==> src/rtl/dmem_arbiter_if.sv <==
// Bundle of core request/ack signals and the memory command port shared by
// the data-memory arbiter and whatever sits around it.
interface dmem_arbiter_if #(
  parameter int NUM_CORES = 4,
  parameter int ADDR_W    = 16,
  parameter int DATA_W    = 16
);
  logic [NUM_CORES-1:0]        core_req;
  logic [NUM_CORES-1:0]        core_we;
  logic [NUM_CORES*ADDR_W-1:0] core_addr;
  logic [NUM_CORES*DATA_W-1:0] core_wdata;
  logic [NUM_CORES-1:0]        core_ack;
  logic [NUM_CORES-1:0]        core_err;
  logic [DATA_W-1:0]           core_rdata;
  logic [1:0]                  mem_control;
  logic [ADDR_W-1:0]           mem_addr;
  logic [DATA_W-1:0]           mem_wdata;
  logic [DATA_W-1:0]           mem_rdata;
  logic                        busy;

  // Arbiter view: serves the cores and drives the memory command port.
  modport slave (
    input  core_req, core_we, core_addr, core_wdata, mem_rdata,
    output core_ack, core_err, core_rdata, mem_control, mem_addr, mem_wdata, busy
  );

  // Environment view: the cores plus the memory itself.
  modport master (
    output core_req, core_we, core_addr, core_wdata, mem_rdata,
    input  core_ack, core_err, core_rdata, mem_control, mem_addr, mem_wdata, busy
  );
endinterface

==> src/rtl/dmem_arbiter.sv <==
// Round-robin arbiter sharing one single-port data memory among several cores.
// Each grant walks IDLE -> ACCESS -> RESP and returns a one-cycle ack (and err).
module dmem_arbiter #(
  parameter int NUM_CORES = 4,
  parameter int ADDR_W    = 16,
  parameter int DATA_W    = 16,
  parameter int DEPTH     = 256
) (
  input  logic          clock,
  input  logic          reset_n,
  dmem_arbiter_if.slave bus
);
  localparam int CW = $clog2(NUM_CORES);
  localparam logic [ADDR_W:0] DEPTH_EXT = (ADDR_W+1)'(DEPTH);
  localparam logic [1:0] CMD_IDLE  = 2'b00;
  localparam logic [1:0] CMD_READ  = 2'b10;
  localparam logic [1:0] CMD_WRITE = 2'b11;

  typedef enum logic [1:0] {IDLE, ACCESS, RESP} state_t;

  state_t               state_reg, state_next;
  logic [CW-1:0]        cur_reg, cur_next;
  logic [CW-1:0]        last_reg, last_next;
  logic                 oor_reg, oor_next;
  logic                 we_reg, we_next;
  logic [1:0]           mem_control_reg, mem_control_next;
  logic [ADDR_W-1:0]    mem_addr_reg, mem_addr_next;
  logic [DATA_W-1:0]    mem_wdata_reg, mem_wdata_next;
  logic [NUM_CORES-1:0] core_ack_reg, core_ack_next;
  logic [NUM_CORES-1:0] core_err_reg, core_err_next;
  logic [DATA_W-1:0]    core_rdata_reg, core_rdata_next;

  logic [ADDR_W-1:0]    addr_arr  [NUM_CORES];
  logic [DATA_W-1:0]    wdata_arr [NUM_CORES];
  logic [NUM_CORES-1:0] oor_vec;
  logic [NUM_CORES-1:0] eligible;
  logic                 grant_valid;
  logic [CW-1:0]        grant_idx;
  logic [CW:0]          search_idx;

  generate
    for (genvar gi = 0; gi < NUM_CORES; gi++) begin : g_unpack
      assign addr_arr[gi]  = bus.core_addr[gi*ADDR_W +: ADDR_W];
      assign wdata_arr[gi] = bus.core_wdata[gi*DATA_W +: DATA_W];
      assign oor_vec[gi]   = ({1'b0, addr_arr[gi]} >= DEPTH_EXT);
    end
  endgenerate

  // A core whose ack is on the bus this cycle may still hold req; skip it.
  assign eligible = bus.core_req & ~core_ack_reg;

  always_comb begin
    grant_valid = 1'b0;
    grant_idx   = '0;
    search_idx  = '0;
    for (int k = 1; k <= NUM_CORES; k++) begin
      search_idx = {1'b0, last_reg} + (CW+1)'(k);
      if (search_idx >= (CW+1)'(NUM_CORES)) begin
        search_idx = search_idx - (CW+1)'(NUM_CORES);
      end
      if (!grant_valid && eligible[search_idx[CW-1:0]]) begin
        grant_valid = 1'b1;
        grant_idx   = search_idx[CW-1:0];
      end
    end
  end

  always_comb begin
    state_next       = state_reg;
    cur_next         = cur_reg;
    last_next        = last_reg;
    oor_next         = oor_reg;
    we_next          = we_reg;
    mem_control_next = mem_control_reg;
    mem_addr_next    = mem_addr_reg;
    mem_wdata_next   = mem_wdata_reg;
    core_ack_next    = '0;
    core_err_next    = '0;
    core_rdata_next  = core_rdata_reg;
    unique case (state_reg)
      IDLE: begin
        if (grant_valid) begin
          state_next     = ACCESS;
          cur_next       = grant_idx;
          last_next      = grant_idx;
          we_next        = bus.core_we[grant_idx];
          oor_next       = oor_vec[grant_idx];
          mem_addr_next  = addr_arr[grant_idx];
          mem_wdata_next = wdata_arr[grant_idx];
          if (oor_vec[grant_idx]) begin
            mem_control_next = CMD_IDLE;
          end else if (bus.core_we[grant_idx]) begin
            mem_control_next = CMD_WRITE;
          end else begin
            mem_control_next = CMD_READ;
          end
        end
      end
      ACCESS: begin
        mem_control_next = CMD_IDLE;
        state_next       = RESP;
      end
      RESP: begin
        core_rdata_next         = (!oor_reg && !we_reg) ? bus.mem_rdata : '0;
        core_ack_next[cur_reg]  = 1'b1;
        core_err_next[cur_reg]  = oor_reg;
        state_next              = IDLE;
      end
      default: state_next = IDLE;
    endcase
  end

  always_ff @(posedge clock or negedge reset_n) begin
    if (!reset_n) begin
      state_reg       <= IDLE;
      cur_reg         <= '0;
      last_reg        <= CW'(NUM_CORES - 1);
      oor_reg         <= 1'b0;
      we_reg          <= 1'b0;
      mem_control_reg <= CMD_IDLE;
      mem_addr_reg    <= '0;
      mem_wdata_reg   <= '0;
      core_ack_reg    <= '0;
      core_err_reg    <= '0;
      core_rdata_reg  <= '0;
    end else begin
      state_reg       <= state_next;
      cur_reg         <= cur_next;
      last_reg        <= last_next;
      oor_reg         <= oor_next;
      we_reg          <= we_next;
      mem_control_reg <= mem_control_next;
      mem_addr_reg    <= mem_addr_next;
      mem_wdata_reg   <= mem_wdata_next;
      core_ack_reg    <= core_ack_next;
      core_err_reg    <= core_err_next;
      core_rdata_reg  <= core_rdata_next;
    end
  end

  assign bus.core_ack    = core_ack_reg;
  assign bus.core_err    = core_err_reg;
  assign bus.core_rdata  = core_rdata_reg;
  assign bus.mem_control = mem_control_reg;
  assign bus.mem_addr    = mem_addr_reg;
  assign bus.mem_wdata   = mem_wdata_reg;
  assign bus.busy        = (state_reg != IDLE);
endmodule
==> src/flat_wrapper.sv <==
// flat-port wrapper written by rule: the top's interface ports become plain ports
module dmem_arbiter_flat 
#(
  parameter int NUM_CORES = 4,
  parameter int ADDR_W    = 16,
  parameter int DATA_W    = 16,
  parameter int DEPTH     = 256
)
  (clock, reset_n, bus_core_req, bus_core_we, bus_core_addr, bus_core_wdata, bus_mem_rdata, bus_core_ack, bus_core_err, bus_core_rdata, bus_mem_control, bus_mem_addr, bus_mem_wdata, bus_busy);
  dmem_arbiter_if #(.NUM_CORES(NUM_CORES), .ADDR_W(ADDR_W), .DATA_W(DATA_W)) bus_i ();
  input  logic clock;
  input  logic reset_n;
  input wire logic [$bits(bus_i.core_req)-1:0] bus_core_req;
  input wire logic [$bits(bus_i.core_we)-1:0] bus_core_we;
  input wire logic [$bits(bus_i.core_addr)-1:0] bus_core_addr;
  input wire logic [$bits(bus_i.core_wdata)-1:0] bus_core_wdata;
  input wire logic [$bits(bus_i.mem_rdata)-1:0] bus_mem_rdata;
  output wire logic [$bits(bus_i.core_ack)-1:0] bus_core_ack;
  output wire logic [$bits(bus_i.core_err)-1:0] bus_core_err;
  output wire logic [$bits(bus_i.core_rdata)-1:0] bus_core_rdata;
  output wire logic [$bits(bus_i.mem_control)-1:0] bus_mem_control;
  output wire logic [$bits(bus_i.mem_addr)-1:0] bus_mem_addr;
  output wire logic [$bits(bus_i.mem_wdata)-1:0] bus_mem_wdata;
  output wire logic [$bits(bus_i.busy)-1:0] bus_busy;
  assign bus_i.core_req = bus_core_req;
  assign bus_i.core_we = bus_core_we;
  assign bus_i.core_addr = bus_core_addr;
  assign bus_i.core_wdata = bus_core_wdata;
  assign bus_i.mem_rdata = bus_mem_rdata;
  assign bus_core_ack = bus_i.core_ack;
  assign bus_core_err = bus_i.core_err;
  assign bus_core_rdata = bus_i.core_rdata;
  assign bus_mem_control = bus_i.mem_control;
  assign bus_mem_addr = bus_i.mem_addr;
  assign bus_mem_wdata = bus_i.mem_wdata;
  assign bus_busy = bus_i.busy;
  dmem_arbiter #(.NUM_CORES(NUM_CORES), .ADDR_W(ADDR_W), .DATA_W(DATA_W), .DEPTH(DEPTH)) u_core (.clock(clock), .reset_n(reset_n), .bus(bus_i));
endmodule
==> config.mk <==
export PLATFORM = asap7
export DESIGN_NAME = dmem_arbiter_flat
export DESIGN_NICKNAME = d
export VERILOG_FILES = /design/src/rtl/dmem_arbiter_if.sv /design/src/rtl/dmem_arbiter.sv /design/src/flat_wrapper.sv
export SDC_FILE = /design/constraint.sdc
export NUM_CORES = 1
export LEC_CHECK = 0
export ABC_AREA = 1
export BUFFER_PORTS_ARGS = -buffer_cell BUFx2_ASAP7_75t_R
export CAP_MARGIN = 5
export CORE_AREA = 0.5 0.5 15.9 16.1
export CORNER = BC
export CTS_CLUSTER_DIAMETER = 25
export DETAILED_ROUTE_END_ITERATION = 10
export DIE_AREA = 0 0 16.4 16.6
export PLACE_DENSITY_LB_ADDON = 0.1
export SLEW_MARGIN = 25
export SYNTH_ARGS = -nofsm -noshare
export SYNTH_HDL_FRONTEND = slang
export SYNTH_SLANG_ARGS = --single-unit
==> constraint.sdc <==
# times in ps, capacitances in fF
create_clock -name clock -period 320 [get_ports clock]
set_clock_uncertainty 20 [all_clocks]
set_input_delay 64 -clock clock [delete_from_list [all_inputs] [get_ports clock]]
set_output_delay 64 -clock clock [all_outputs]
set_load 0.5 [all_outputs]
==> results.json, run 1 <==
{
  "gp_congestion": 0.545,
  "hold_buffers": 0,
  "grt_pass1_wl_um": 2770,
  "slew_viol_final": 0,
  "routed_via_density": 6.00,
  "track_usage": 0.0801,
  "die_area_um2": 272,
  "clockBufferDepth": 2,
  "final_antenna_net_count": 0,
  "die_w_um": 16.4,
  "grt_pass1_vias": 5881,
  "io_pins": 213,
  "syn_avg_cell_area_um2": 0.125,
  "cts_tree": "built",
  "overflow": 0,
  "root_buffer": "BUFx4",
  "worstPathArrival_ps": 328,
  "yosys.area.top_type": "DFFASRHQNx1",
  "critPathKind": "reg2reg",
  "finalCriticalPeriod_ps": 313,
  "layout-drive-gt1-share": 0.367,
  "nets": 992,
  "port_buffers": 212,
  "drc": 0,
  "synthArstFlopShare": 1.00,
  "yosysSeqAreaShare": 0.358,
  "fin_setup_tns_ps": 0,
  "hold_path_class": "in2reg",
  "clk_pin_slew_ps": 19,
  "finalHoldViolCount": 0,
  "crit_path_end_kind": "flop",
  "rsz0062_at_grt": "false",
  "core_area_um2": 236,
  "rows": 57,
  "netlist.area_leader.share": 0.358,
  "min-delay-start": "bus_mem_rdata[8]",
  "start_util": 0.296,
  "synth.area.top_cells": "DFFASRHQNx1 (36%), AOI21x1 (16%), OAI21x1 (9.0%), NOR2x1 (7.9%), INVx1 (7.5%)",
  "min_delay_path_depth": 2,
  "drt_iter0_drc": 72,
  "reg2reg_from": "u_core.last_reg[0]",
  "status": "finished clean",
  "synth_cells": 560,
  "yosysWarningCount": 1,
  "max_cap_viol_count": 0,
  "synthFlopType": "DFFASRHQNx1",
  "timing.final.crit_share": 0.978,
  "synth_cell_type_count": 32,
  "synth-seq-cells": 66,
  "r2r_cells": 11,
  "grt_start_max_net_pins": 63,
  "clock_sinks": 66,
  "die_y_um": 16.6,
  "r2r_slack_ps": 7,
  "timing.slew.headroom": 0.615,
  "min_to": "u_core.bus.core_rdata[8]",
  "r2r-end": "u_core.bus.mem_wdata[1]",
  "wire_per_inst_um": 1.82,
  "cts_buffers": 9,
  "area_growth_pct": 32.7,
  "drt_wl_total_um": 1740,
  "vias": 5742,
  "start_kind": "flop",
  "dr.pass1.iters": 3,
  "synth_area_um2": 69.8,
  "dp_hpwl_um": 1420,
  "clock_latency_ps": 48,
  "setup_viol": 0,
  "fmax_mhz": 3190,
  "htree_levels": 3,
  "cp.required_ps": 335,
  "diodes": 0,
  "critPathMaxFanout": 62,
  "worst_slew_pin_slew_ps": 123
}
-- placed cells by master, fill, tap and decap left out, drive strengths merged --
cell type / synthesis / routed
AND2: 9 / 9
AND3: 5 / 5
AND4: 3 / 3
AND5: 3 / 3
AO21: 11 / 11
AO22: 16 / 16
AOI21: 98 / 98
AOI22: 1 / 1
BUF: 28 / 240
CKINVDC: 0 / 1
DFFASRHQN: 66 / 66
INV: 124 / 129
NAND2: 30 / 30
NAND3: 2 / 2
NOR2: 66 / 66
NOR3: 1 / 1
OA21: 14 / 14
OAI21: 54 / 54
OR2: 25 / 25
OR4: 2 / 2
TIEHI: 1 / 66
XNOR2: 1 / 1
-- repair_timing --
action	in CTS	in global routing
endpoints found under the setup margin	0	7
resized for setup	0	0
setup buffers	0	2
-- kinds of logic (layout without fill, tap and decap cells) --
logic type | after synthesis | after routing | synth area share
AOI/OAI and AO/OA | 194 | 194 | 0.321
buffers and inverters | 152 | 370 | 0.123
and+or+nand+nor | 146 | 146 | 0.195
DFF | 66 | 66 | 0.358
other | 1 | 66 | 0.000627
xor gates and xnor gates | 1 | 1 | 0.00230
-- per-layer routing --
layer | wire (um) | global-route usage | vias up
M7 | 0 | 0 | -
M6 | 0 | 0 | 0
M5 | 97 | 0.0291 | 4
M4 | 169 | 0.0338 | 149
M3 | 807 | 0.152 | 344
M2 | 665 | 0.179 | 2987
M1 | - | - | 2258
-- critical path: stages, from the launching register on --
cell	delay (ps)
DFFASRHQNx1	43
BUFx6f	20
XNOR2x2	35
INVx1	14
NOR2x1	15
OAI21x1	13
NOR2x1	12
OAI21x1	20
BUFx24	29
OA21x2	29
OAI21x1	9
AOI21x1	9
-- worst max-delay path by stage --
stage                                   from                        end  cells past startpoint
final                     u_core.last_reg[0]    u_core.bus.mem_wdata[1]                     11
after CTS                 u_core.last_reg[0]  u_core.bus.mem_control[0]                     12
after global placement       bus_core_req[0]    u_core.bus.mem_addr[14]                     13
after global routing      u_core.last_reg[0]  u_core.bus.mem_control[0]                     12
after detailed placement     bus_core_req[0]  u_core.bus.mem_control[0]                     13
after floorplan           u_core.last_reg[0]     u_core.bus.mem_addr[0]                     14
-- stage by stage --
step	cells	utilization	area (um2)	worst slack [ps]	hold slack [ps]
floorplan	625	-	72.7	44.3	18.2
global placement	939	0.383	90.5	17.6	25.1
detailed placement	939	0.383	90.5	16.3	25.1
CTS	955	0.392	92.4	19.8	3.10
global route	957	0.392	92.6	0.777	1.01
finish	957	0.392	92.6	7.01	5.25
-- cells in the mapped netlist (3+ instances only) --
cell type and n:
INVx1 120, AOI21x1 98, DFFASRHQNx1 66, NOR2x1 63, OAI21x1 54, NAND2x1 25
OR2x2 25, AO22x1 16, OA21x2 14, BUFx2 11, AND2x2 9, AO21x1 9
BUFx3 8, AND3x1 5, NAND2x2 5, BUFx6f 4, AND4x1 3, AND5x1 3
BUFx4f 3, NOR2x2 3
-- area by class of cell --
| class | count | area (um2) |
|---|---|---|
| clock buffer | 10 | 1.15 |
| clock inverter | 6 | 0.773 |
| sequential | 66 | 25.0 |
| tie | 66 | 2.89 |
| multi-input combinational | 341 | 36.2 |
| inverter | 124 | 5.61 |
| tap | 114 | 3.32 |
| fill | 1265 | 143 |
| timing repair buffer | 230 | 17.7 |
Power of run 1 is left out: the tool's default activity adds up to more than one toggle a clock period on the data nets, which glitch-free logic cannot reach.
==> run 2: changes to the inputs <==
--- a/config.mk
+++ b/config.mk
@@ -6,13 +6,14 @@
 export NUM_CORES = 1
 export LEC_CHECK = 0
 export ABC_AREA = 1
-export BUFFER_PORTS_ARGS = -buffer_cell BUFx2_ASAP7_75t_R
+export BUFFER_PORTS_ARGS = -buffer_cell BUFx4_ASAP7_75t_R
 export CAP_MARGIN = 5
 export CORE_AREA = 0.5 0.5 15.9 16.1
 export CORNER = BC
 export CTS_CLUSTER_DIAMETER = 25
 export DETAILED_ROUTE_END_ITERATION = 10
 export DIE_AREA = 0 0 16.4 16.6
+export GPL_TIMING_DRIVEN = 0
 export PLACE_DENSITY_LB_ADDON = 0.1
 export SLEW_MARGIN = 25
 export SYNTH_ARGS = -nofsm -noshare
==> results.json, run 2 (synthesis results as in run 1) <==
{
  "grt_pass1_vias": 5997,
  "critPathKind": "reg2reg",
  "track_usage": 0.0864,
  "layout-drive-gt1-share": 0.376,
  "clock_latency_ps": 48,
  "setup_viol": 0,
  "place_inst": 951,
  "nets": 1005,
  "drc": 0,
  "most-common-layout-cells": "BUFx4 (221), INVx1 (120), AOI21x1 (98)",
  "fillers": 1268,
  "dpl_cell_area_um2": 97.6,
  "start_kind": "flop",
  "final_core_util": 0.423,
  "cts_setup_buffers": 0,
  "area_growth_pct": 43.1,
  "cts_buffers": 9,
  "fin_area_um2": 99.9,
  "finalHoldViolCount": 0,
  "htree_levels": 3,
  "gp_congestion": 0.543,
  "max_cap_viol_count": 0,
  "r2r-end": "u_core.bus.mem_addr[15]",
  "final_common_cell": "BUFx4",
  "cp_slowest_cell": "DFFASRHQNx1",
  "clockBufferDepth": 2,
  "grt_pass1_wl_um": 2950,
  "drt_iter0_drc": 79,
  "root_buffer": "BUFx4",
  "timing.final.crit_share": 0.963,
  "rows": 57,
  "finalCriticalPeriod_ps": 308,
  "final_antenna_net_count": 0,
  "reg2reg_from": "u_core.last_reg[0]",
  "r2r_cells": 12,
  "hold_buffers": 0,
  "slowest_delay_ps": 49,
  "io_pins": 213,
  "core_area_um2": 236,
  "critPathMaxFanout": 10,
  "diodes": 0,
  "crit_family": "buffers and inverters",
  "die_y_um": 16.6,
  "routed_via_density": 5.94,
  "grt_start_max_net_pins": 67,
  "overflow": 0,
  "worstPathArrival_ps": 323,
  "cts_tree": "built",
  "start_util": 0.296,
  "cts_resized": 0,
  "worst-path-buf-inv": 5,
  "r2r_slack_ps": 12,
  "status": "finished clean",
  "hold_path_class": "in2async",
  "clock_sinks": 66,
  "port_buffers": 212,
  "fin_cells": 970,
  "die_w_um": 16.4,
  "clk_pin_slew_ps": 19,
  "worst_slew_pin_slew_ps": 178,
  "slew_viol_final": 0,
  "fmax_mhz": 3250,
  "timing.slew.headroom": 0.443,
  "holdWs_ps": 3.17,
  "wire_per_inst_um": 1.93,
  "drt_wl_total_um": 1870,
  "worstPathCellList": "BUFx12f > INVx6 > AOI21x1 > OAI21x1 > NAND2x2 > BUFx3 > NAND3x1 > OAI21x1 > BUFx4f > BUFx2 > AO21x1 > AOI21x1",
  "crit_path_end_kind": "flop",
  "cp.required_ps": 335,
  "vias": 5766,
  "dp_hpwl_um": 1510,
  "dr.pass1.iters": 4,
  "die_area_um2": 272
}
-- run 2: cell types whose count changed in the layout (fill, tap and decap cells not counted) --
cell / before / now
BUFx12f: 0 / 2
BUFx3: 12 / 10
BUFx24: 1 / 0
BUFx4: 9 / 221
INVx3: 2 / 1
BUFx2: 212 / 11
BUFx4f: 0 / 3
INVx4: 1 / 2
-- run 2: metrics by stage --
step | TNS [ps] | setup slack, ps
after global placement | 0 | 8.88
after floorplan | 0 | 44.3
after detailed placement | 0 | 7.28
final | 0 | 12.0
after CTS | 0 | 14.3
after global routing | -0.0720 | -0.0720
-- run 2: cell type report --
class / count / area (um2) / share of cell area
timing repair buffer: 215 / 22.0 / 0.220
inverter: 124 / 5.61 / 0.0562
sequential: 66 / 25.0 / 0.251
clock inverter: 6 / 0.787 / 0.00788
multi-input combinational: 341 / 36.2 / 0.362
tie: 66 / 2.89 / 0.0289
clock buffer: 10 / 1.15 / 0.0115
tap: 114 / 3.32 / 0.0333
buffer: 28 / 2.96 / 0.0296
-- run 2: worst max path at each step --
stage	from	end	slack, ps	depth (start not counted)
4_1_cts	u_core.last_reg[0]	u_core.bus.mem_addr[7]	14	14
3_3_place_gp	bus_core_req[2]	u_core.bus.mem_addr[7]	9	15
5_1_grt	u_core.last_reg[0]	u_core.bus.mem_addr[0]	-0.07	13
6_report	u_core.last_reg[0]	u_core.bus.mem_addr[15]	12	12
3_5_place_dp	bus_core_req[2]	u_core.bus.mem_wdata[11]	7	15
2_1_floorplan	u_core.last_reg[0]	u_core.bus.mem_addr[0]	44	14
-- run 2: metal layers --
layer,wire length (um),vias up,global-route usage
M1,-,2284,-
M2,714,2999,0.190
M3,848,337,0.159
M4,176,146,0.0348
M5,131,0,0.0437
M6,0,0,0
M7,0,-,0
-- run 2: worst reg2reg max path, stage by stage (launching register included) --
cell         delay [ps]
DFFASRHQNx1          49
BUFx12f              20
INVx6                14
AOI21x1              15
OAI21x1              19
NAND2x2              15
BUFx3                18
NAND3x1              18
OAI21x1              18
BUFx4f               24
BUFx2                30
AO21x1               24
AOI21x1               9
Power of run 2 is left out for the same reason.
